===== config.mk =====
export PLATFORM = asap7
export DESIGN_NAME = preg_alloc_ctrl
export DESIGN_NICKNAME = d
export VERILOG_FILES = /design/src/rtl/mips_core_pkg.sv /design/src/rtl/preg_alloc_ctrl_prio_enc.sv /design/src/rtl/preg_alloc_ctrl.sv
export SDC_FILE = /design/constraint.sdc
export NUM_CORES = 1
export LEC_CHECK = 0
export ABC_AREA = 1
export CELL_PAD_IN_SITES_DETAIL_PLACEMENT = 2
export CELL_PAD_IN_SITES_GLOBAL_PLACEMENT = 2
export CORE_AREA = 1 1 35 35.2
export CORNER = TC
export CTS_CLUSTER_SIZE = 30
export DETAILED_ROUTE_END_ITERATION = 12
export DIE_AREA = 0 0 36 36.2
export DONT_BUFFER_PORTS = 1
export PLACE_DENSITY_LB_ADDON = 0.15
export SYNTH_ARGS = -nofsm -noshare
export SYNTH_HDL_FRONTEND = slang
export SYNTH_HIERARCHICAL = 1
export SYNTH_MINIMUM_KEEP_SIZE = 0
export SYNTH_SLANG_ARGS = --single-unit

===== constraint.sdc =====
# times in ps, capacitances in fF
create_clock -name clk -period 1565 [get_ports clk]
set_clock_uncertainty 20 [all_clocks]
set_input_delay 313 -clock clk [delete_from_list [all_inputs] [get_ports clk]]
set_output_delay 313 -clock clk [all_outputs]
set_load 5 [all_outputs]

===== src/rtl/mips_core_pkg.sv =====
// Shared types and sizing for the physical-register allocator.
// Free map bit i = 1 means physical register i is free.
package mips_core_pkg;

  localparam int NUM_PREGS = 64;
  localparam int NUM_AREGS = 32;
  localparam int NUM_CKPT  = 4;
  localparam int NUM_REL   = 2;
  localparam int PW        = $clog2(NUM_PREGS);
  localparam int CW        = $clog2(NUM_CKPT);

  typedef logic [PW-1:0]        preg_t;
  typedef logic [CW-1:0]        ckpt_id_t;
  typedef logic [NUM_PREGS-1:0] free_map_t;

  function automatic free_map_t reset_map();
    free_map_t m;
    for (int i = 0; i < NUM_PREGS; i++) begin
      m[i] = (i >= NUM_AREGS);
    end
    return m;
  endfunction

  localparam free_map_t RESET_MAP = reset_map();

  function automatic logic [PW:0] popcnt(free_map_t m);
    logic [PW:0] c;
    c = '0;
    for (int i = 0; i < NUM_PREGS; i++) begin
      c = c + {{PW{1'b0}}, m[i]};
    end
    return c;
  endfunction

endpackage


===== src/rtl/preg_alloc_ctrl_prio_enc.sv =====
// Find-first-set over the free map: lowest free preg index plus valid.
// Index is zero when no bit is set.
module preg_prio_enc
  import mips_core_pkg::*;
(
  input  logic [NUM_PREGS-1:0] map_i,
  output logic [PW-1:0]        idx_o,
  output logic                 vld_o
);

  always_comb begin
    idx_o = '0;
    vld_o = 1'b0;
    for (int i = NUM_PREGS - 1; i >= 0; i--) begin
      if (map_i[i]) begin
        idx_o = preg_t'(i);
        vld_o = 1'b1;
      end
    end
  end

endmodule


===== src/rtl/preg_alloc_ctrl.sv =====
// Physical-register free list with branch checkpoint stack.
// Optional PREG_DBL_FREE_CHECK_EN builds the sticky double-free detector.
module preg_alloc_ctrl
  import mips_core_pkg::*;
(
  input  logic                  clk,
  input  logic                  rst_n,
  input  logic                  alloc_req,
  output logic                  alloc_gnt,
  output logic [PW-1:0]         alloc_preg,
  input  logic [NUM_REL-1:0]    rel_valid,
  input  logic [NUM_REL*PW-1:0] rel_preg,
  input  logic                  ckpt_req,
  output logic                  ckpt_ready,
  output logic [CW-1:0]         ckpt_id,
  input  logic                  ckpt_commit,
  input  logic                  restore_req,
  input  logic [CW-1:0]         restore_id,
  output logic [PW:0]           free_count,
  output logic                  err_dbl_free
);

  free_map_t   map_q, map_d;
  logic [PW:0] cnt_q, cnt_d;
  free_map_t   slot_q [NUM_CKPT];
  free_map_t   slot_d [NUM_CKPT];
  ckpt_id_t    head_q, head_d;
  ckpt_id_t    tail_q, tail_d;
  logic [CW:0] live_q, live_d;

  preg_t     enc_idx;
  logic      enc_vld;
  free_map_t rel_mask;
  free_map_t gnt_mask;
  free_map_t kept;
  ckpt_id_t  rst_off;
  logic      rst_ok;
  logic      commit_ok;
  logic      ckpt_ok;

  preg_prio_enc u_enc (
    .map_i (map_q),
    .idx_o (enc_idx),
    .vld_o (enc_vld)
  );

  assign alloc_gnt  = alloc_req && enc_vld && !restore_req;
  assign alloc_preg = enc_idx;
  assign ckpt_ready = live_q < (CW+1)'(NUM_CKPT);
  assign ckpt_id    = tail_q;
  assign free_count = cnt_q;

  // Preg 0 is hard-wired allocated, so its release is dropped here.
  always_comb begin
    rel_mask = '0;
    for (int p = 0; p < NUM_REL; p++) begin
      if (rel_valid[p] && rel_preg[p*PW +: PW] != '0) begin
        rel_mask[rel_preg[p*PW +: PW]] = 1'b1;
      end
    end
  end

  assign gnt_mask  = alloc_gnt ? (free_map_t'(1) << enc_idx) : '0;
  assign kept      = map_q & ~gnt_mask;
  assign rst_off   = restore_id - head_q;
  assign rst_ok    = restore_req && ({1'b0, rst_off} < live_q);
  assign commit_ok = ckpt_commit && (live_q != '0);
  assign ckpt_ok   = ckpt_req && ckpt_ready && !restore_req;

  always_comb begin
    map_d  = kept | rel_mask;
    cnt_d  = cnt_q - {{PW{1'b0}}, alloc_gnt}
           + popcnt(rel_mask & ~kept);
    head_d = head_q;
    tail_d = tail_q;
    live_d = live_q;
    for (int i = 0; i < NUM_CKPT; i++) begin
      slot_d[i] = slot_q[i] | rel_mask;
    end
    if (rst_ok) begin
      map_d  = slot_q[restore_id] | rel_mask;
      cnt_d  = popcnt(map_d);
      tail_d = restore_id;
      live_d = {1'b0, rst_off};
      // Commit pops head only if the restore left an older slot alive.
      if (ckpt_commit && rst_off != '0) begin
        head_d = head_q + 1'b1;
        live_d = {1'b0, rst_off} - 1'b1;
      end
    end else begin
      if (commit_ok) begin
        head_d = head_q + 1'b1;
      end
      if (ckpt_ok) begin
        slot_d[tail_q] = map_d;
        tail_d         = tail_q + 1'b1;
      end
      live_d = live_q + {{CW{1'b0}}, ckpt_ok}
             - {{CW{1'b0}}, commit_ok};
    end
  end

  always_ff @(posedge clk or negedge rst_n) begin
    if (!rst_n) begin
      map_q  <= RESET_MAP;
      cnt_q  <= (PW+1)'(NUM_PREGS - NUM_AREGS);
      head_q <= '0;
      tail_q <= '0;
      live_q <= '0;
      for (int i = 0; i < NUM_CKPT; i++) begin
        slot_q[i] <= '0;
      end
    end else begin
      map_q  <= map_d;
      cnt_q  <= cnt_d;
      head_q <= head_d;
      tail_q <= tail_d;
      live_q <= live_d;
      for (int i = 0; i < NUM_CKPT; i++) begin
        slot_q[i] <= slot_d[i];
      end
    end
  end

`ifdef PREG_DBL_FREE_CHECK_EN
  logic err_q, err_d;
  logic dbl;

  always_comb begin
    dbl = 1'b0;
    for (int p = 0; p < NUM_REL; p++) begin
      if (rel_valid[p] && rel_preg[p*PW +: PW] != '0
          && map_q[rel_preg[p*PW +: PW]]) begin
        dbl = 1'b1;
      end
    end
    err_d = err_q | dbl;
  end

  always_ff @(posedge clk or negedge rst_n) begin
    if (!rst_n) begin
      err_q <= 1'b0;
    end else begin
      err_q <= err_d;
    end
  end

  assign err_dbl_free = err_q;
`else
  assign err_dbl_free = 1'b0;
`endif

endmodule

==> summary.md, run 1 <==
| Metric | Value |
|---|---|
| Worst slew pin tran | `318 ps` |
| Rel. slew slack | `0.655%` |
| Hold slack | `approximately 49 ps` |
| Reg-to-reg endpoint | `free_count[6]` |
| CTS Sinks | `334` |
| WHS Path Cells | `2` |
| Vias in the first global route | `24300` |
| Worst-path fanout max | `4` |
| Worst setup SP type | `flop` |
| Nets | `between 3000 and 4000` |
| Port Buf Inserts | `0` |
| #FFs+latches synth | `334` |
| Post-synthesis sequential area ratio | `36.9%` |
| Fill cells | `6513` |
| Drt first pass iters | `4` |
| Hold endpoint | `slot_q[107]` |
| Crit path required time | `1620 ps` |
| Fin area | `369 sq um` |
| Gpl congestion | `approximately 0.63` |
| Clock Latency Late Sink | `100 ps` |
| Critical R2R Launch | `map_q[62]` |
| Clock buffer count from CTS | `23` |
| I/O pin cnt | `40` |
| Grt ovf | `0` |
| Setup TNS Final | `0 ps` |
| Cts repair resizes | `0` |
| Critical-path top delay cell | `FAx1` |
| Critical Path Sink Type | `flop` |
| Die Area | `0.00130 sq mm` |
| Ant. Diodes | `0` |
| Core box area | `0.00116 sq mm` |
| Remaining DRCs | `0` |
| Area post-placement | `358 sq um` |
| Mapped Cells | `2780` |
| GRT Util Overall | `11.0%` |
| Initial Util | `29.7%` |
| DPL Wire Length | `8.79 mm` |
| Clock Path Buffers | `3` |
| DR vias | `27000` |
| Final setup vio count | `0` |
| HP Class | `reg2reg` |
| Vias per Instance | `8.12` |
| Die Ht | `approximately 36 um` |
| Largest net degree at the start of global routing | `about 130` |
| TritonCTS clock tree | `done` |
| Initial DRC count | `535` |
| Synthesized cell area | `343 sq um` |
| Share of layout cells above drive strength 1 | `14.6%` |
| Synthesized area per cell | `0.123 sq um` |
| First-pass GRT wire length | `17.2 mm` |
| Routed wire length | `12.3 mm` |
| Slowest stage delay, CP | `64 ps` |
| Yosys cell types | `39` |
| Max-Cap Viols | `0` |
| RSZ-0062 raised after global routing | `false` |
| Min Tclk post-route | `1502 ps` |
| Type of the worst setup path | `reg2reg` |
| DP Cell Count | `3279` |
| Outcome | `completed` |
| Most used cell, CP | `AOI21x1` |
| Max H-tree Level | `1` |
| Final Hold Viols | `0` |
| Die X | `36 um` |
| YS warnings | `33` |
| Crit share post-route | `96.0%` |
| Filler-free cell count of the finished design | `3327` |
| Reg clk slew, reported paths | `17 ps` |
| Layout area overhead | `7.63%` |
| Detailed-route wire length per cell | `about 3.7 um` |
| R2R depth | `63` |
| Clock Root Buffer | `BUFx8` |
| Worst hold start | `slot_q[107]` |
| Pins Over Slew Limit | `0` |
| Final antenna-violating net count | `0` |
| CP arrival | `approximately 1600 ps` |
| R2R setup slack | `~63 ps` |
| Num rows | `126` |
| Fmax | `666 MHz` |
-- worst max-delay path: cells and delay by family, from the launching register on --
| family | cells | cell delay, ps |
|---|---|---|
| flops | 1 | 62 |
| xor+xnor | 1 | 28 |
| buf+inv | 12 | 258 |
| compound gates | 36 | 518 |
| simple gates | 4 | 93 |
| fa+ha+maj | 10 | 490 |
-- worst max path at each step --
| stage | from | to | slack, ps | cells after the start |
|---|---|---|---|---|
| final | map_q[62] | free_count[6] | 63 | 63 |
| after floorplan | map_q[62] | free_count[6] | 157 | 61 |
| after detailed placement | map_q[62] | free_count[6] | 5 | 60 |
| after CTS | map_q[62] | free_count[6] | 3 | 60 |
| after global routing | map_q[62] | free_count[6] | 3 | 63 |
| after global placement | map_q[62] | free_count[6] | 18 | 60 |
-- stage by stage --
| step | setup slack [ps] | util, % |
|---|---|---|
| after floorplan | 157 | - |
| after global placement | 18.2 | 31.0 |
| after detailed placement | 4.75 | 31.0 |
| after CTS | 3.35 | 31.8 |
| after global routing | 2.75 | 32.0 |
| final | 63.1 | 32.0 |
-- cell usage in the layout, fill, tap and decap left out, drive strengths merged, types with 95 or more instances in the layout --
| cell type | n |
|---|---|
| BUF | 102 |
| FA | 96 |
| NOR2 | 237 |
| AOI21 | 125 |
| OR3 | 208 |
| OAI21 | 95 |
| TIEHI | 334 |
| OA21 | 214 |
| DFFASRHQN | 334 |
| AO21 | 450 |
| INV | 499 |
-- cell families after synthesis --
| group | Yosys count | synth area share, % |
|---|---|---|
| flops | 334 | 36.9 |
| xor+xnor | 36 | 1.69 |
| other cells | 2 | 0.0255 |
| compound gates | 953 | 27.7 |
| fa+ha+maj | 97 | 5.75 |
| buf+inv | 704 | 10.8 |
| simple gates | 654 | 17.1 |
-- registers in the layout (all words and copies together), names as in the netlist --
register,flops
live_q,3
map_q,64
ckpt_id,2
slot_q,256
head_q,2
free_count,7
-- synth_stat cells, drive strengths merged --
master	count	share of area, %
XOR2	28	1.3
OAI21	95	3.2
AO21	450	11
MAJ	1	0.038
AO22	7	0.27
OR3	208	5.3
AOI21	125	4.2
NAND3	3	0.18
NOR3	3	0.18
TIEHI	1	0.013
XNOR2	8	0.37
FA	96	5.7
INV	496	6.4
NAND2	78	2.0
OR4	7	0.21
AND4	5	0.15
AND3	48	1.2
OR5	3	0.10
OA211	6	0.20
AND5	9	0.31
NOR2	237	6.1
BUF	208	4.4
DFFASRHQN	334	37
AO32	54	1.8
AOI211	2	0.10
OA21	214	6.4
TIELO	1	0.013
OR2	9	0.23
AND2	44	1.1
-- layout make-up --
| class | instances | area (sq um) | area share [%] |
|---|---|---|---|
| clock buffers | 35 | 8.59 | 2.33 |
| clock inverters | 4 | 0.627 | 0.170 |
| inverters | 496 | 22.2 | 6.00 |
| multi-input cells | 1740 | 179 | 48.5 |
| flip-flops and latches | 334 | 127 | 34.3 |
| well taps | 316 | 9.21 | 2.50 |
| tie cells | 335 | 14.7 | 3.97 |
| repair buffers | 67 | 8.19 | 2.22 |
-- layer usage --
layer  vias up  GRT usage (%)  share of wire (%)  routed length, um
M5           0           1.47                1.9                239
M6           0              0                  0                  0
M4         103           1.64                6.1                754
M7           -              0                  0                  0
M1        8954              -                  -                  -
M2       16700           27.4                 43               5250
M3        1308           23.0                 49               6070
-- timing repair --
action	CTS	global route
setup buffers	0	5
hold buffers	0	0
pin swaps	1	4
endpoints found under the setup margin	1	6
cloned	0	0
hold endpoints to repair	0	0
Power of run 1 is left out: the tool's default activity adds up to more than one toggle a clock period on the data nets, which glitch-free logic cannot reach.
==> run 2, diff against run 1 <==
Settings changed: CELL_PAD_IN_SITES_DETAIL_PLACEMENT 2 to 0.
==> run 2 against run 1 <==
Non-clock buffer count stayed put. Final cell count about the same. Global-route usage fell by 0.44 points. Clock-buffer cell count down 3. Routed wire length shrank 3.5%. Register-to-register slack got worse by 9 ps. Flip-flop and latch count is the same. Sequential share of layout area barely moved. Cell area about the same.
==> summary.md, run 2 (synthesis results as in run 1) <==
| Metric | Value |
|---|---|
| Initial Util | `29.7%` |
| Worst setup SP type | `flop` |
| Worst hold start | `slot_q[170]` |
| Crit path buf inv count | `11` |
| Core box area | `0.00116 sq mm` |
| WHS Path Cells | `2` |
| Critical-path top delay cell | `FAx1` |
| Final Hold Viols | `0` |
| R2R depth | `62` |
| Worst slew pin tran | `315 ps` |
| Drt first pass iters | `4` |
| Vias in the first global route | `between 20000 and 25000` |
| Layout area overhead | `7.63%` |
| Max-Cap Viols | `0` |
| Worst Slack Setup Final | `54.3 ps` |
| Hold buffers post-CTS | `0` |
| Most used cell, CP | `AOI21x1` |
| Crit share post-route | `96.5%` |
| TritonCTS clock tree | `done` |
| DPL Wire Length | `between 8 and 9 mm` |
| Clock Latency Late Sink | `103 ps` |
| Fill cells | `5640` |
| Die X | `between 30 and 40 um` |
| Pins Over Slew Limit | `0` |
| Vias per Instance | `8.04` |
| Die Ht | `approximately 36 um` |
| FF+latch area | `127 sq um` |
| Area post-placement | `358 sq um` |
| Most common cell after layout, fill and taps aside | `INVx1` |
| Final setup vio count | `0` |
| Filler-free cell count of the finished design | `3329` |
| Routed wire length | `11.9 mm` |
| Top reg by flops | `slot_q` |
| Clock Root Buffer | `BUFx8` |
| Fmax | `662 MHz` |
| Crit path required time | `1620 ps` |
| Number of flip-flops in the largest register | `256` |
| Largest net degree at the start of global routing | `133` |
| Crit path from | `map_q[62]` |
| I/O pin cnt | `40` |
| Fin area | `369 sq um` |
| Nets | `3115` |
| CTS Sinks | `334` |
| M4 routed WL | `~930 um` |
| Critical Path Sink Type | `flop` |
| Area occupied by multi-input gates | `179 sq um` |
| Gpl congestion | `0.633` |
| Clock Path Buffers | `3` |
| Share of layout cells above drive strength 1 | `15.0%` |
| Final antenna-violating net count | `0` |
| WL M2 | `4.98 mm` |
| Critical R2R Launch | `map_q[62]` |
| Clock buffer count from CTS | `23` |
| HP Class | `reg2reg` |
| Die Area | `0.00130 sq mm` |
| Commonest cells after routing, fill and taps aside | `INVx1, AO21x1, DFFASRHQNx1, TIEHIx1, NOR2x1` |
| DR vias | `26800` |
| Type of the worst setup path | `reg2reg` |
| GRT Util Overall | `10.6%` |
| Grt ovf | `0` |
| Num rows | `~130` |
| Slowest stage delay, CP | `65 ps` |
| Min Tclk post-route | `1511 ps` |
| CP arrival | `1566 ps` |
| Port Buf Inserts | `0` |
| Worst-path fanout max | `4` |
| Reg clk slew, reported paths | `around 19 ps` |
| Max H-tree Level | `1` |
| First-pass GRT wire length | `16.3 mm` |
| Remaining DRCs | `0` |
| Initial DRC count | `around 580` |
| Crit-path leading delay family | `compound AO/OA/AOI/OAI gates` |
| Pre-CTS WS | `11.4 ps` |
| M3 wire length | `5.74 mm` |
| Detailed-route wire length per cell | `3.57 um` |
| DP Cell Count | `3279` |
| Post-layout util | `a little under a third` |
| Ant. Diodes | `0` |
| Worst path depth | `62` |
| Outcome | `completed` |
| Rel. slew slack | `1.62%` |
-- run 2: cell count changes in the layout (fill, tap and decap cells not counted), sizes merged --
cell / delta
BUF: -3
CKINVDC: -1
INV: +6
-- run 2: repair_timing --
| item | 4_1_cts | 5_1_grt |
|---|---|---|
| setup buffers | 0 | 6 |
| endpoints found under the setup margin | 0 | 6 |
| resized for setup | 0 | 10 |
-- run 2: stage by stage --
| step | hold WS [ps] | TNS, ps |
|---|---|---|
| after floorplan | 47.8 | 0 |
| after global placement | 49.4 | 0 |
| after detailed placement | 49.3 | 0 |
| after CTS | 49.4 | 0 |
| after global routing | 50.9 | -2.95 |
| final | 49.1 | 0 |
-- run 2: final cells by class --
| type | instances | share of cell area, % |
|---|---|---|
| clock buffer | 32 | 2.30 |
| clock inverter | 9 | 0.241 |
| inverter | 496 | 6.01 |
| multi-input combinational | 1740 | 48.6 |
| sequential | 334 | 34.3 |
| tap | 316 | 2.49 |
| tie | 335 | 3.97 |
| timing repair buffer | 67 | 2.14 |
-- run 2: layer usage --
metal	global-route usage, %	vias to the layer above	part of all wire [%]
M1	-	8954	-
M2	26.5	16100	42
M3	21.5	1640	48
M4	2.24	99	7.8
M5	1.31	2	1.8
M6	0	0	0.14
M7	0	-	0
-- run 2: tightest hold or removal path, cell delays in order, from the launching register on --
cell	delay [ps]
DFFASRHQNx1	53
INVx1	10
AO21x1	21
-- run 2: final timing paths --
kind / to / slack, ps
setup / recovery: free_count[6] / 54
hold / removal: slot_q[170] / 49
setup reg to reg: free_count[6] / 54
hold reg to reg: slot_q[170] / 49
max in group asynchronous: map_q[36] / 1038
min in group asynchronous: head_q[1] / 189
Power of run 2 is left out for the same reason.
==> run 3, diff against run 2 <==
Clock period 1565 ps to 1860 ps, I/O delays scaled along.
==> run 3 against run 2 <==
The flow now finishes with violations (max-slew violations). Core utilization fell by 0.47 points. Cell area is 1.5% lower. Critical endpoint unchanged. Highest routed layer is now M7. Flip-flop and latch count did not move. Worst setup slack improved by 160 ps. Critical path type unchanged. Critical path depth decreased by 3. Clock-buffer cell count grew 2. Die area is the same.
==> summary.md, run 3 (synthesis results as in run 1) <==
| Metric | Value |
|---|---|
| Critical-path top delay cell | `FAx1` |
| CTS Sinks | `334` |
| Initial DRC count | `742` |
| Most used cell, CP | `AOI21x1` |
| Setup TNS Final | `0 ps` |
| Number of flip-flops in the largest register | `256` |
| Critical Path End | `free_count[6]` |
| Final setup vio count | `0` |
| Outcome | `complete, but fails checks` |
| Die Ht | `36.2 um` |
| Max H-tree Level | `1` |
| Worst Slack Setup Final | `217 ps` |
| Crit path required time | `1917 ps` |
| Largest net degree at the start of global routing | `roughly 130` |
| Num rows | `126` |
| Die Area | `0.00130 sq mm` |
| Routed wire length | `11.7 mm` |
| DP Cell Count | `3245` |
| RSZ-0062 raised after global routing | `false` |
| Final Hold Viols | `0` |
| Filler-free cell count of the finished design | `roughly 3300` |
| HP Class | `reg2reg` |
| Ant. Diodes | `0` |
| Min Tclk post-route | `1643 ps` |
| Most common cell after layout, fill and taps aside | `INVx1` |
| R2R depth | `59` |
| Vias per Instance | `8.09` |
| DR vias | `roughly 27000` |
| CP arrival | `1700 ps` |
| Worst slew pin tran | `370 ps` |
| Violated checks | `max-slew violations` |
| Type of the worst setup path | `reg2reg` |
| Critical R2R Launch | `map_q[62]` |
| Top reg by flops | `slot_q` |
| Drt first pass iters | `5` |
| Die X | `36 um` |
| Hold buffers post-CTS | `0` |
| Rel. slew slack | `-15.5%` |
| Gpl congestion | `0.608` |
| Nets | `3072` |
| Layout area overhead | `6.03%` |
| Vias in the first global route | `22600` |
| Detailed-route wire length per cell | `approximately 3.6 um` |
| Slowest stage delay, CP | `96 ps` |
| Share of layout cells above drive strength 1 | `13.4%` |
| Clock Latency Late Sink | `100 ps` |
| GRT Util Overall | `a little over a tenth` |
| Clock buffer count from CTS | `23` |
| I/O pin cnt | `40` |
| Remaining DRCs | `0` |
| Final antenna-violating net count | `0` |
| Pins Over Slew Limit | `34` |
| Crit path from | `map_q[62]` |
| Worst-path fanout max | `12` |
| Critical Path Sink Type | `flop` |
| Reg-to-reg endpoint | `free_count[6]` |
| TritonCTS clock tree | `done` |
| Pre-CTS WS | `around 210 ps` |
| First-pass GRT wire length | `~16 mm` |
| R2R setup slack | `217 ps` |
| Clock Path Buffers | `3` |
| Reg clk slew, reported paths | `18 ps` |
| Max-Cap Viols | `0` |
| Core box area | `0.00116 sq mm` |
| Clock Root Buffer | `BUFx8` |
| Fmax | `609 MHz` |
| DPL Wire Length | `roughly 8 mm` |
| Commonest cells after routing, fill and taps aside | `INVx1, AO21x1, DFFASRHQNx1, TIEHIx1, NOR2x1` |
| Post-layout util | `31.5%` |
| Initial Util | `29.7%` |
| WHS Path Cells | `2` |
| Crit share post-route | `around 90%` |
| Port Buf Inserts | `0` |
| Grt ovf | `0` |
| Worst setup SP type | `flop` |
| Post-CTS Setup Bufs | `0` |
| Cts repair resizes | `0` |
==> run 3: cell count changes in the layout (fill, tap and decap cells not counted), sizes merged <==
cell and delta:
BUF -41, CKINVDC +1, INV -5
==> run 3: worst max-delay path, delay by kind of cell (launching register included) <==
kind	cells	cell delay, ps
buffers and inverters	10	242
DFF	1	61
xor gates and xnor gates	1	29
AOI/OAI and AO/OA	36	568
adders and majority gates	9	603
and+or+nand+nor	3	91
==> run 3: layout make-up <==
class	count	area, sq um
fill	5588	792
multi-input combinational	1740	179
sequential	334	127
inverter	496	22.2
tie	335	14.7
tap	316	9.21
clock buffer	34	8.44
timing repair buffer	24	2.86
clock inverter	5	0.642
==> run 3: through the flow <==
stage / hold WS [ps] / instance area [sq um]
floorplan: 47.8 / 358
global placement: 49.4 / 355
detailed placement: 49.3 / 355
CTS: 49.6 / 364
global route: 50.6 / 364
finish: 49.5 / 364
==> run 3: layer usage <==
| metal | global-route usage [%] | wire length, um |
|---|---|---|
| M7 | 0.153 | 20 |
| M6 | 0 | 4 |
| M5 | 1.67 | 270 |
| M3 | 20.9 | 5580 |
| M4 | 2.19 | 874 |
| M2 | 25.9 | 4920 |
==> run 3: worst min-delay path by stage <==
stage               slack (ps)   startpoint     endpoint
floorplan                   48  slot_q[123]  slot_q[123]
global placement            49   slot_q[77]   slot_q[77]
detailed placement          49  slot_q[134]  slot_q[134]
CTS                         50  slot_q[134]  slot_q[134]
global route                51  slot_q[173]  slot_q[173]
finish                      49  slot_q[173]  slot_q[173]
Power of run 3 is left out for the same reason.
